**src/rtl/sync_fifo.sv**
```systemverilog
// sync_fifo: single-clock first-word-fall-through FIFO.
// The head word is always visible on rd_data. rd_en acknowledges (pops) it.
// All status outputs are decoded from registered state only.
module sync_fifo #(
    parameter int WIDTH = 32,
    parameter int DEPTH = 8
) (
    input  logic             clk,
    input  logic             rst,
    input  logic             wr_en,
    input  logic [WIDTH-1:0] wr_data,
    input  logic             rd_en,
    output logic [WIDTH-1:0] rd_data,
    output logic             empty,
    output logic             full,
    output logic             almost_full,
    output logic [$clog2(DEPTH):0] count,
    output logic             overflow,
    output logic             underflow
);

    localparam int AW = $clog2(DEPTH);
    localparam logic [AW:0] FULL_CNT   = (AW+1)'(DEPTH);
    localparam logic [AW:0] ALMOST_CNT = (AW+1)'(DEPTH - 1);

    logic [WIDTH-1:0] mem [DEPTH];
    logic [AW-1:0]    wp;
    logic [AW-1:0]    rp;
    logic [AW:0]      cnt;
    logic             push_ok;
    logic             pop_ok;

    // Status decode from the registered occupancy.
    assign empty       = (cnt == '0);
    assign full        = (cnt == FULL_CNT);
    assign almost_full = (cnt >= ALMOST_CNT);
    assign count       = cnt;

    // A push into a full FIFO is allowed only when the head leaves in the same cycle.
    assign push_ok = wr_en & (~full | rd_en);
    assign pop_ok  = rd_en & ~empty;

    // Head of queue is visible without a read strobe; zero when nothing is stored.
    assign rd_data = empty ? '0 : mem[rp];

    // Storage array: written on accepted pushes, never reset.
    always_ff @(posedge clk) begin
        if (push_ok && !rst) begin
            mem[wp] <= wr_data;
        end
    end

    // Pointers and occupancy; pointers wrap naturally since DEPTH is a power of two.
    always_ff @(posedge clk) begin
        if (rst) begin
            wp  <= '0;
            rp  <= '0;
            cnt <= '0;
        end else begin
            if (push_ok) begin
                wp <= wp + 1'b1;
            end
            if (pop_ok) begin
                rp <= rp + 1'b1;
            end
            case ({push_ok, pop_ok})
                2'b10:   cnt <= cnt + 1'b1;
                2'b01:   cnt <= cnt - 1'b1;
                default: cnt <= cnt;
            endcase
        end
    end

    // Sticky debug flags: cleared only by reset.
    always_ff @(posedge clk) begin
        if (rst) begin
            overflow  <= 1'b0;
            underflow <= 1'b0;
        end else begin
            if (wr_en && full && !rd_en) begin
                overflow <= 1'b1;
            end
            if (rd_en && empty) begin
                underflow <= 1'b1;
            end
        end
    end

endmodule

```
**config.mk**
```make
export PLATFORM = asap7
export DESIGN_NAME = sync_fifo
export DESIGN_NICKNAME = d
export VERILOG_FILES = /design/src/rtl/sync_fifo.sv
export SDC_FILE = /design/constraint.sdc
export NUM_CORES = 1
export LEC_CHECK = 0
export BUFFER_PORTS_ARGS = -buffer_cell BUFx4_ASAP7_75t_R
export CAP_MARGIN = 20
export CORE_ASPECT_RATIO = 1.5
export CORE_MARGIN = 1.2
export CORE_UTILIZATION = 55
export CORNER = BC
export CTS_CLUSTER_DIAMETER = 10
export DETAILED_ROUTE_END_ITERATION = 8
export GPL_ROUTABILITY_DRIVEN = 0
export PLACE_DENSITY = 0.75
export SYNTH_ARGS = -nofsm -noshare
export SYNTH_HDL_FRONTEND = slang
export SYNTH_SLANG_ARGS = --single-unit
```
**constraint.sdc**
```tcl
# times in ps, capacitances in fF
create_clock -name clk -period 280 [get_ports clk]
set_clock_uncertainty 15 [all_clocks]
set_input_delay 14 -clock clk [delete_from_list [all_inputs] [get_ports clk]]
set_output_delay 14 -clock clk [all_outputs]
set_load 1 [all_outputs]
```
---- After elaboration in Yosys (flattened, before gate mapping) ----
Memories as Yosys holds them, arrays and structs flattened. A register that Yosys moved wholly into a read port is not among the register bits.
Index checks and enable logic that the tools add are counted.
cells by class
  $add $sub $neg .......................... 4
  order comparisons ....................... 1
  reductions and logical operators ........ 8
  mux-type cells .......................... 6
  bitwise logic cells ..................... 5
  equal/unequal tests ..................... 3
operators by type and width
  kind                   count
  $mux W32               1
  $pmux W4 S2            1
  $add A3 B1 Y3 const B  2
  $mux W3                2
  $add A4 B1 Y4 const B  1
  $eq A4 B4 Y1 const B   1
  $ge A4 B3 Y1 const B   1
  $logic_and A1 B1 Y1    4
  $logic_not A4 Y1       1
  $sub A4 B1 Y4 const B  1
  $and A1 B1 Y1          2
  $eq A2 B1 Y1 const B   1
  $eq A2 B2 Y1 const B   1
  $logic_not A1 Y1       2
  $mux W1                2
  $not A1 Y1             2
  $reduce_bool A2 Y1     1
  $or A1 B1 Y1           1
storage, ports and cells
  RAM bits ................................ 256
  flip-flop bits (word level) ............. 12
  bits of input ports ..................... 36
  memories kept ........................... 1
  word-level logic and storage cells ...... 33
  output and inout port bits .............. 41
memory list
  name  depth  bits a word  read ports  clocked after memory_dff  write ports  RTL line  RTL
  mem   8      32           1           1                         1            26        logic [WIDTH-1:0] mem [DEPTH];

---- Logic depth before layout (Yosys ltp) ----
Gate-level depths: netlist (run 1).
  word-level depth ........................ 7
  mapped depth ............................ 8
  gate-level depth less buffers ........... 6

---- Worst setup path after synthesis (run 1) ----
Ideal clock, no wire load.
  kind .................................... reg2reg
  start point ............................. reg cnt[0], in the netlist count[0]
  end point ............................... mem mem[1][0]
  setup time .............................. 15.0 ps
  setup slack ............................. 72.5 ps
  data required time ...................... 250.0 ps
  period minus slack after synthesis ...... 207.5 ps
  buffers on the path ..................... 3
  data arrival time ....................... 177.5 ps
  cell stages (with the launch flop) ...... 8
  cell sequence ........................... DFFHQNx1 BUFx6f NAND2x1 OR4x2 BUFx12f NAND3x2 BUFx6f AO21x2
between the ends
  longest elaborated chain between the ends .. 7
RTL lines
  what                           RTL line  RTL
  start, declared                29        logic [AW:0] cnt;
  start signal, assigned         67        2'b10: cnt <= cnt + 1'b1;
  start signal, assigned         68        2'b01: cnt <= cnt - 1'b1;
  start signal, assigned         69        default: cnt <= cnt;
  $eq A4 B4 Y1                   35        assign full = (cnt == FULL_CNT);
  $not A1 Y1                     40        assign push_ok = wr_en & (~full | rd_en);
  $or A1 B1 Y1                   40
  $and A1 B1 Y1                  40
  $logic_and A1 B1 Y1            48        if (push_ok && !rst) begin
  $mux W1                        48
  $mux W1 (implied by the code)  49        mem[wp] <= wr_data;
  end, declared                  26
No other way between the ends.

==> results.py, run 1 <==
metrics = {
    "status": {
        "run_status": "complete, but fails checks",
        "violations": "negative setup slack",
    },
    "global_routing": {
        "first_global_vias": 14100,
        "grt_total_ovfl": 0,
        "grt_pass1_wl_um": 7470,
        "grt_start_max_net_pins": 103,
        "global_route.usage.total_pct": 12.3,
    },
    "synthesis": {
        "cell_taking_the_most_area_after_synthesis": "DFFHQNx1_ASAP7_75t_R",
        "syn_area_um2": 200,
        "synthDistinctLibCells": 29,
        "post_synth_fa_ha_maj_area_fraction_pct": 0,
        "synth.yosys.warnings": 1,
        "ys_ff_latch": 271,
        "synth_fp_nets": 1678,
        "synth_xor_xnor_area_share_pct": 0.0802,
        "compound_gate_portion_of_the_synthesized_area_pct": 21.0,
        "seq_area_frac_synth_pct": 39.5,
        "synth_comb_area_leader": "simple AND/OR/NAND/NOR gates",
        "postSynthCellCount": 1642,
        "synth-simple-area-share_pct": 26.2,
        "synth_largest_type_area_fraction_pct": 39.5,
        "post_synth.cell_area_avg_um2": 0.122,
        "cells_taking_the_most_area_after_synthesis": "DFFHQNx1_ASAP7_75t_R, AND4x1_ASAP7_75t_R, AO21x2_ASAP7_75t_R, OA211x2_ASAP7_75t_R, INVx1_ASAP7_75t_R",
    },
    "routing": {
        "routed-via-count": 16000,
        "route.detailed.wl_per_inst_um": 2.57,
        "drt_drc_violations_left": 0,
        "post_drt_via_cell_ratio": 8.13,
        "detail-route-antenna-nets": 0,
        "dr.pass1.iters": 4,
        "first_iter_violations": 406,
        "detail_route.wirelength_um": 5070,
    },
    "clocking": {
        "clkSlewWorstSetupHoldPaths_ps": 17,
        "htree_num_levels": 1,
        "clk_root_buffer_cell": "BUFx8_ASAP7_75t_R",
        "cts-buffers-inserted": 15,
        "clock_sinks": 271,
        "max-clock-path-buffers": 3,
        "tritoncts": "done",
        "insertion_delay_ps": 65,
    },
    "power": {
        "switching_share_pct": 26.8,
        "internal_power_uw": 3100,
        "clock_power_share_pct": 26.9,
        "total_leakage_power_uw": 0.162,
        "power.density_mw_per_mm2": 18600,
        "combinational_power_share_pct": 26.9,
        "power.switching_uw": 1140,
        "seqPwrFrac_pct": 46.3,
        "ir_drop_uv": 8900,
    },
    "placed_design": {
        "place.detailed.hpwl_um": 2730,
        "port_buf_inserts": 76,
        "detailed_place.area_um2": 205,
        "placement.setup.worst_slack_ps": 35.9,
    },
    "hold_path": {
        "hold_class": "in -> reg",
    },
    "sta": {
        "timing.final.crit_share_pct": 104,
        "pin_slew_with_the_least_headroom_to_its_limit_ps": 157,
        "layout_min_cycle_time_ps": 291,
        "worst_relative_slew_slack_pct": 51.0,
        "post_route_setup_slack_ps": -11.4,
        "hold_viol_final": 0,
        "report.final.setup_viol": 33,
        "fmaxAchievable_mhz": 3430,
        "rsz_0062_raised_after_global_routing": "yes",
        "finalMaxSlewViolations": 0,
    },
    "critical_path": {
        "sort_of_element_at_the_end_of_the_critical_path": "primary output",
        "kind_of_launch_point_of_the_worst_setup_path": "flip-flop",
        "worst-endpoint-arrival_ps": 262,
        "cp.required_ps": 251,
        "critPathMaxFanout": 8,
        "setup.worst_path.class": "reg -> out",
    },
    "finish": {
        "area_of_the_multi_input_gates_um2": 94.9,
        "layout.cell_area.non_filler_um2": 229,
        "final_layout_size_suffix_gt1_share_pct": 38.3,
        "areaGrowthSynthToFinish_pct": 14.4,
        "final-seq-area_um2": 79.1,
        "nFillCells": 1900,
        "fin_nets": 1827,
        "diodes": 0,
    },
    "die": {
        "die_h_um": 25.7,
        "floorplan.initialDensity_pct": 56.2,
        "die-area_um2": 463,
        "core.rowCount": 85,
        "chipWidth_um": 18.0,
        "boundaryPins": 77,
        "floorplan.core_area_um2": 356,
    },
    "job": {
        "max_cap_violations": 0,
    },
}
==> cell usage in the layout, fill, tap and decap left out, types with 30 or more instances in the layout <==
cell / synthesis / layout
AO21x2_ASAP7_75t_R: 210 / 210
INVx1_ASAP7_75t_R: 268 / 268
AO21x1_ASAP7_75t_R: 48 / 48
AND3x1_ASAP7_75t_R: 43 / 41
BUFx2_ASAP7_75t_R: 110 / 140
BUFx4_ASAP7_75t_R: 0 / 64
BUFx6f_ASAP7_75t_R: 22 / 30
AND4x1_ASAP7_75t_R: 264 / 264
OA211x2_ASAP7_75t_R: 128 / 128
NAND2x1_ASAP7_75t_R: 134 / 128
OR3x1_ASAP7_75t_R: 73 / 73
DFFHQNx1_ASAP7_75t_R: 271 / 270
==> power groups by stage <==
stage	clock network [uW]	registers (uW)	logic, uW
floorplan	0	2000	811
global placement	0	2010	968
detailed placement	0	2010	975
CTS	1130	1960	1060
global route	1170	1970	1180
finish	1140	1960	1140
==> synthesized netlist by cell type <==
cell                    n
BUFx4f_ASAP7_75t_R      4
OA211x2_ASAP7_75t_R   128
OR3x1_ASAP7_75t_R      73
BUFx2_ASAP7_75t_R     110
INVx2_ASAP7_75t_R       1
NAND3x1_ASAP7_75t_R     1
NAND2x1_ASAP7_75t_R   134
NAND3x2_ASAP7_75t_R     7
AO21x2_ASAP7_75t_R    210
AND5x1_ASAP7_75t_R      3
AND2x2_ASAP7_75t_R      3
BUFx12f_ASAP7_75t_R     1
OR4x2_ASAP7_75t_R       1
XOR2x2_ASAP7_75t_R      1
AOI21x1_ASAP7_75t_R     4
NOR2x1_ASAP7_75t_R      2
BUFx6f_ASAP7_75t_R     22
INVx4_ASAP7_75t_R       1
AND4x1_ASAP7_75t_R    264
BUFx3_ASAP7_75t_R      28
OAI21x1_ASAP7_75t_R     6
INVx1_ASAP7_75t_R     268
OR4x1_ASAP7_75t_R       2
DFFHQNx1_ASAP7_75t_R  271
BUFx5_ASAP7_75t_R       1
AO21x1_ASAP7_75t_R     48
AND3x1_ASAP7_75t_R     43
OR2x2_ASAP7_75t_R       3
OA21x2_ASAP7_75t_R      2
==> critical path: stages (launching register included) <==
cell                  delay [ps]
DFFHQNx3_ASAP7_75t_R          55
BUFx6f_ASAP7_75t_R            18
BUFx12f_ASAP7_75t_R           16
BUFx12f_ASAP7_75t_R           16
NAND2x1_ASAP7_75t_R            7
OA211x2_ASAP7_75t_R           27
OR3x1_ASAP7_75t_R             20
AND3x1_ASAP7_75t_R            13
BUFx4_ASAP7_75t_R             18
==> worst paths after layout <==
path	slack (ps)	endpoint	from	depth (start not counted)
worst max-delay path	-11	rd_data[12]	flip-flop	8
worst min register to register	30	mem[3][0]	mem[3][0]	2
worst min-delay path	6	underflow	rd_en	6
worst max register to register	-0.08	mem[0][1]	count[1]	7
==> metrics by stage <==
step                      hold WS [ps]  std cells  total power [uW]  TNS (ps)  util, %
after floorplan                  -6.27       1642              2810         0        -
after global placement            14.5       1777              2980         0     57.6
after detailed placement          14.8       1777              2990         0     57.6
after CTS                         4.70       1947              4160      -102     62.9
after global routing              5.45       1969              4320      -488     64.3
final                             5.86       1969              4240      -237     64.3
==> registers in the layout, indices dropped and copies added (netlist names), named ones only <==
register and flops:
underflow 1, rp 3, wp 3, overflow 1, count 4, mem 256
==> cell families (layout without fill, tap and decap cells) <==
group	count (synthesis)	after routing
and+or+nand+nor	536	536
buffers and inverters	436	593
AOI/OAI and AO/OA	398	398
DFF	271	271
xor gates and xnor gates	1	1
==> layout make-up <==
class,count,area share [%]
clock buffers,23,2.65
clock inverters,2,0.185
inverters,270,5.19
multi-input cells,935,41.5
flip-flops and latches,271,34.6
well taps,170,2.17
repair buffers,298,13.7
==> per-layer routing <==
layer,GRT usage (%),share of wire (%),up-vias,routed length (um)
M3,26.8,53,1226,2700
M4,1.55,11,82,543
M2,28.7,34,8722,1740
M7,0,0,-,0
M6,0,0,0,0
M1,-,-,5981,-
M5,1.81,1.7,0,85
==> repair_timing <==
| item | in CTS | in global routing |
|---|---|---|
| resized for setup | 24 | 58 |
| pin swaps | 4 | 50 |
| endpoints found under the hold margin | 271 | 0 |
| hold buffers | 139 | 0 |
| cloned | 4 | 19 |
| setup buffers | 2 | 3 |
| endpoints found under the setup margin | 32 | 32 |
No activity file was read; power rests on OpenSTA's default activity.
==> run 2: changes to the inputs <==
Settings changed: CORE_UTILIZATION 55 to 62, PLACE_DENSITY 0.75 to 0.83.
==> results.py, run 2 (synthesized netlist as in run 1, its figures left out) <==
metrics = {
    "hold_path": {
        "timing.hold.worst.start": "wr_data[21]",
        "hold_depth": 6,
        "hold_end": "mem[3][21]",
        "hold_class": "in -> reg",
    },
    "power": {
        "ir_drop_uv": 7570,
        "total_leakage_power_uw": 0.154,
        "power.density_mw_per_mm2": 18400,
    },
    "routing": {
        "routed-via-count": 15700,
        "first_iter_violations": 527,
        "dr.pass1.iters": 6,
        "detail_route.wirelength_um": 4710,
        "post_drt_via_cell_ratio": 8.06,
        "drt_drc_violations_left": 0,
        "route.detailed.wl_per_inst_um": 2.41,
        "detail-route-antenna-nets": 0,
    },
    "critical_path": {
        "setup.worst_path.class": "reg -> out",
        "timing.reg2reg.worst_path_depth": 7,
        "reg2reg_slack_ps": -3,
        "kind_of_launch_point_of_the_worst_setup_path": "flip-flop",
        "sort_of_element_at_the_end_of_the_critical_path": "primary output",
        "critPathMaxFanout": 18,
        "worst-endpoint-arrival_ps": 264,
        "critical_path.reg2reg.endpoint": "mem[7][6]",
        "r2r_path_start": "count[1]",
        "cp.required_ps": 251,
    },
    "finish": {
        "areaGrowthSynthToFinish_pct": 12.0,
        "max_flop_register": "mem",
        "final_layout_size_suffix_gt1_share_pct": 37.7,
        "layout.cells.most_common_list": "DFFHQNx1_ASAP7_75t_R, INVx1_ASAP7_75t_R, AND4x1_ASAP7_75t_R, AO21x2_ASAP7_75t_R, BUFx2_ASAP7_75t_R",
        "fin_nets": 1820,
        "most_common_library_cell_in_the_layout_ignoring_fill_and_taps": "DFFHQNx1_ASAP7_75t_R",
        "largest_register_ff_count": 256,
        "area_of_the_multi_input_gates_um2": 94.6,
        "diodes": 0,
        "layout.cell_area.non_filler_um2": 224,
        "final-seq-area_um2": 79.1,
        "nFillCells": 1600,
    },
    "clocking": {
        "cts-buffers-inserted": 15,
        "clock_sinks": 271,
        "max-clock-path-buffers": 3,
        "tritoncts": "done",
        "insertion_delay_ps": 63,
        "clk_root_buffer_cell": "BUFx8_ASAP7_75t_R",
        "clkSlewWorstSetupHoldPaths_ps": 15,
        "htree_num_levels": 1,
    },
    "sta": {
        "fmaxAchievable_mhz": 3410,
        "rsz_0062_raised_after_global_routing": "yes",
        "timing.final.crit_share_pct": 105,
        "finalMaxSlewViolations": 0,
        "totalNegativeSetupSlack_ps": -185,
        "pin_slew_with_the_least_headroom_to_its_limit_ps": 150,
        "post_route_setup_slack_ps": -13.4,
        "worst_relative_slew_slack_pct": 53.2,
        "layout_min_cycle_time_ps": 293,
        "report.final.setup_viol": 33,
        "hold_viol_final": 0,
    },
    "status": {
        "violations": "negative setup slack",
        "run_status": "complete, but fails checks",
    },
    "die": {
        "die_h_um": 24.4,
        "boundaryPins": 77,
        "core.rowCount": 80,
        "floorplan.core_area_um2": 315,
        "chipWidth_um": 17.1,
        "floorplan.initialDensity_pct": 63.5,
        "die-area_um2": 416,
    },
    "global_routing": {
        "grt_pass1_wl_um": 7200,
        "grt_total_ovfl": 0,
        "global_route.usage.total_pct": 13.2,
        "grt_start_max_net_pins": 86,
        "first_global_vias": 14200,
    },
    "placed_design": {
        "place.detailed.hpwl_um": 2770,
        "port_buf_inserts": 76,
        "detailed_place.area_um2": 205,
    },
    "job": {
        "max_cap_violations": 0,
    },
}
## run 2: changes by cell type in the layout (fill, tap and decap cells not counted), sizes merged
cell     delta
BUF         -7
CKINVDC     -1
INV         +1
## run 2: per-stage QoR
step	utilization [%]	hold WS (ps)	cells	power [uW]	worst slack [ps]
after CTS	70.6	0.509	1945	4090	-8.81
after detailed placement	65.1	14.1	1778	2990	39.9
final	71.1	8.98	1952	4120	-13.4
after floorplan	-	-6.27	1642	2810	72.5
after global routing	71.1	6.87	1952	4200	-15.8
after global placement	65.1	14.0	1778	2970	40.9
## run 2: layer usage
layer / wire, um / up-vias / global-route usage [%]
M6: 4 / 0 / 0
M1: - / 5968 / -
M3: 2540 / 1148 / 30.3
M4: 553 / 78 / 1.58
M7: 0 / - / 0
M5: 87 / 4 / 2.13
M2: 1530 / 8530 / 29.3
## run 2: how the worst max path moves through the flow
stage                   to  slack, ps  depth (start not counted)
2_1_floorplan    mem[1][0]         72                          7
3_3_place_gp    mem[1][26]         41                          6
3_5_place_dp    mem[4][17]         40                          6
4_1_cts        rd_data[22]         -9                          7
5_1_grt         rd_data[9]        -16                          7
6_report        rd_data[2]        -13                          7
## run 2: timing repair
item,in CTS,in global routing
gates resized for setup,16,17
setup endpoints to repair,32,32
setup buffers,3,3
hold endpoints to repair,271,1
pin swaps,2,2
hold buffers,139,1
cloned,0,3
## run 2: layout make-up
class	count	area share (%)
clock inverter	2	0.0782
multi-input combinational	935	42.3
timing repair buffer	291	12.4
sequential	271	35.3
tap	160	2.08
clock buffer	23	2.59
inverter	270	5.31
## run 2: power by group
group          internal, uW  total, uW  switching, uW  leakage (uW)
Sequential             1840       1960            122        0.0439
Combinational           601       1060            462         0.105
Clock                   581       1090            512       0.00582
Total                  3020       4120           1100         0.154
## run 2: worst max-delay path, stage by stage, from the launching register on
cell                  delay [ps]
DFFHQNx3_ASAP7_75t_R          53
BUFx12f_ASAP7_75t_R           17
BUFx6f_ASAP7_75t_R            21
NAND2x1_ASAP7_75t_R            8
OA211x2_ASAP7_75t_R           28
OR3x1_ASAP7_75t_R             22
AND3x1_ASAP7_75t_R            15
BUFx4_ASAP7_75t_R             19
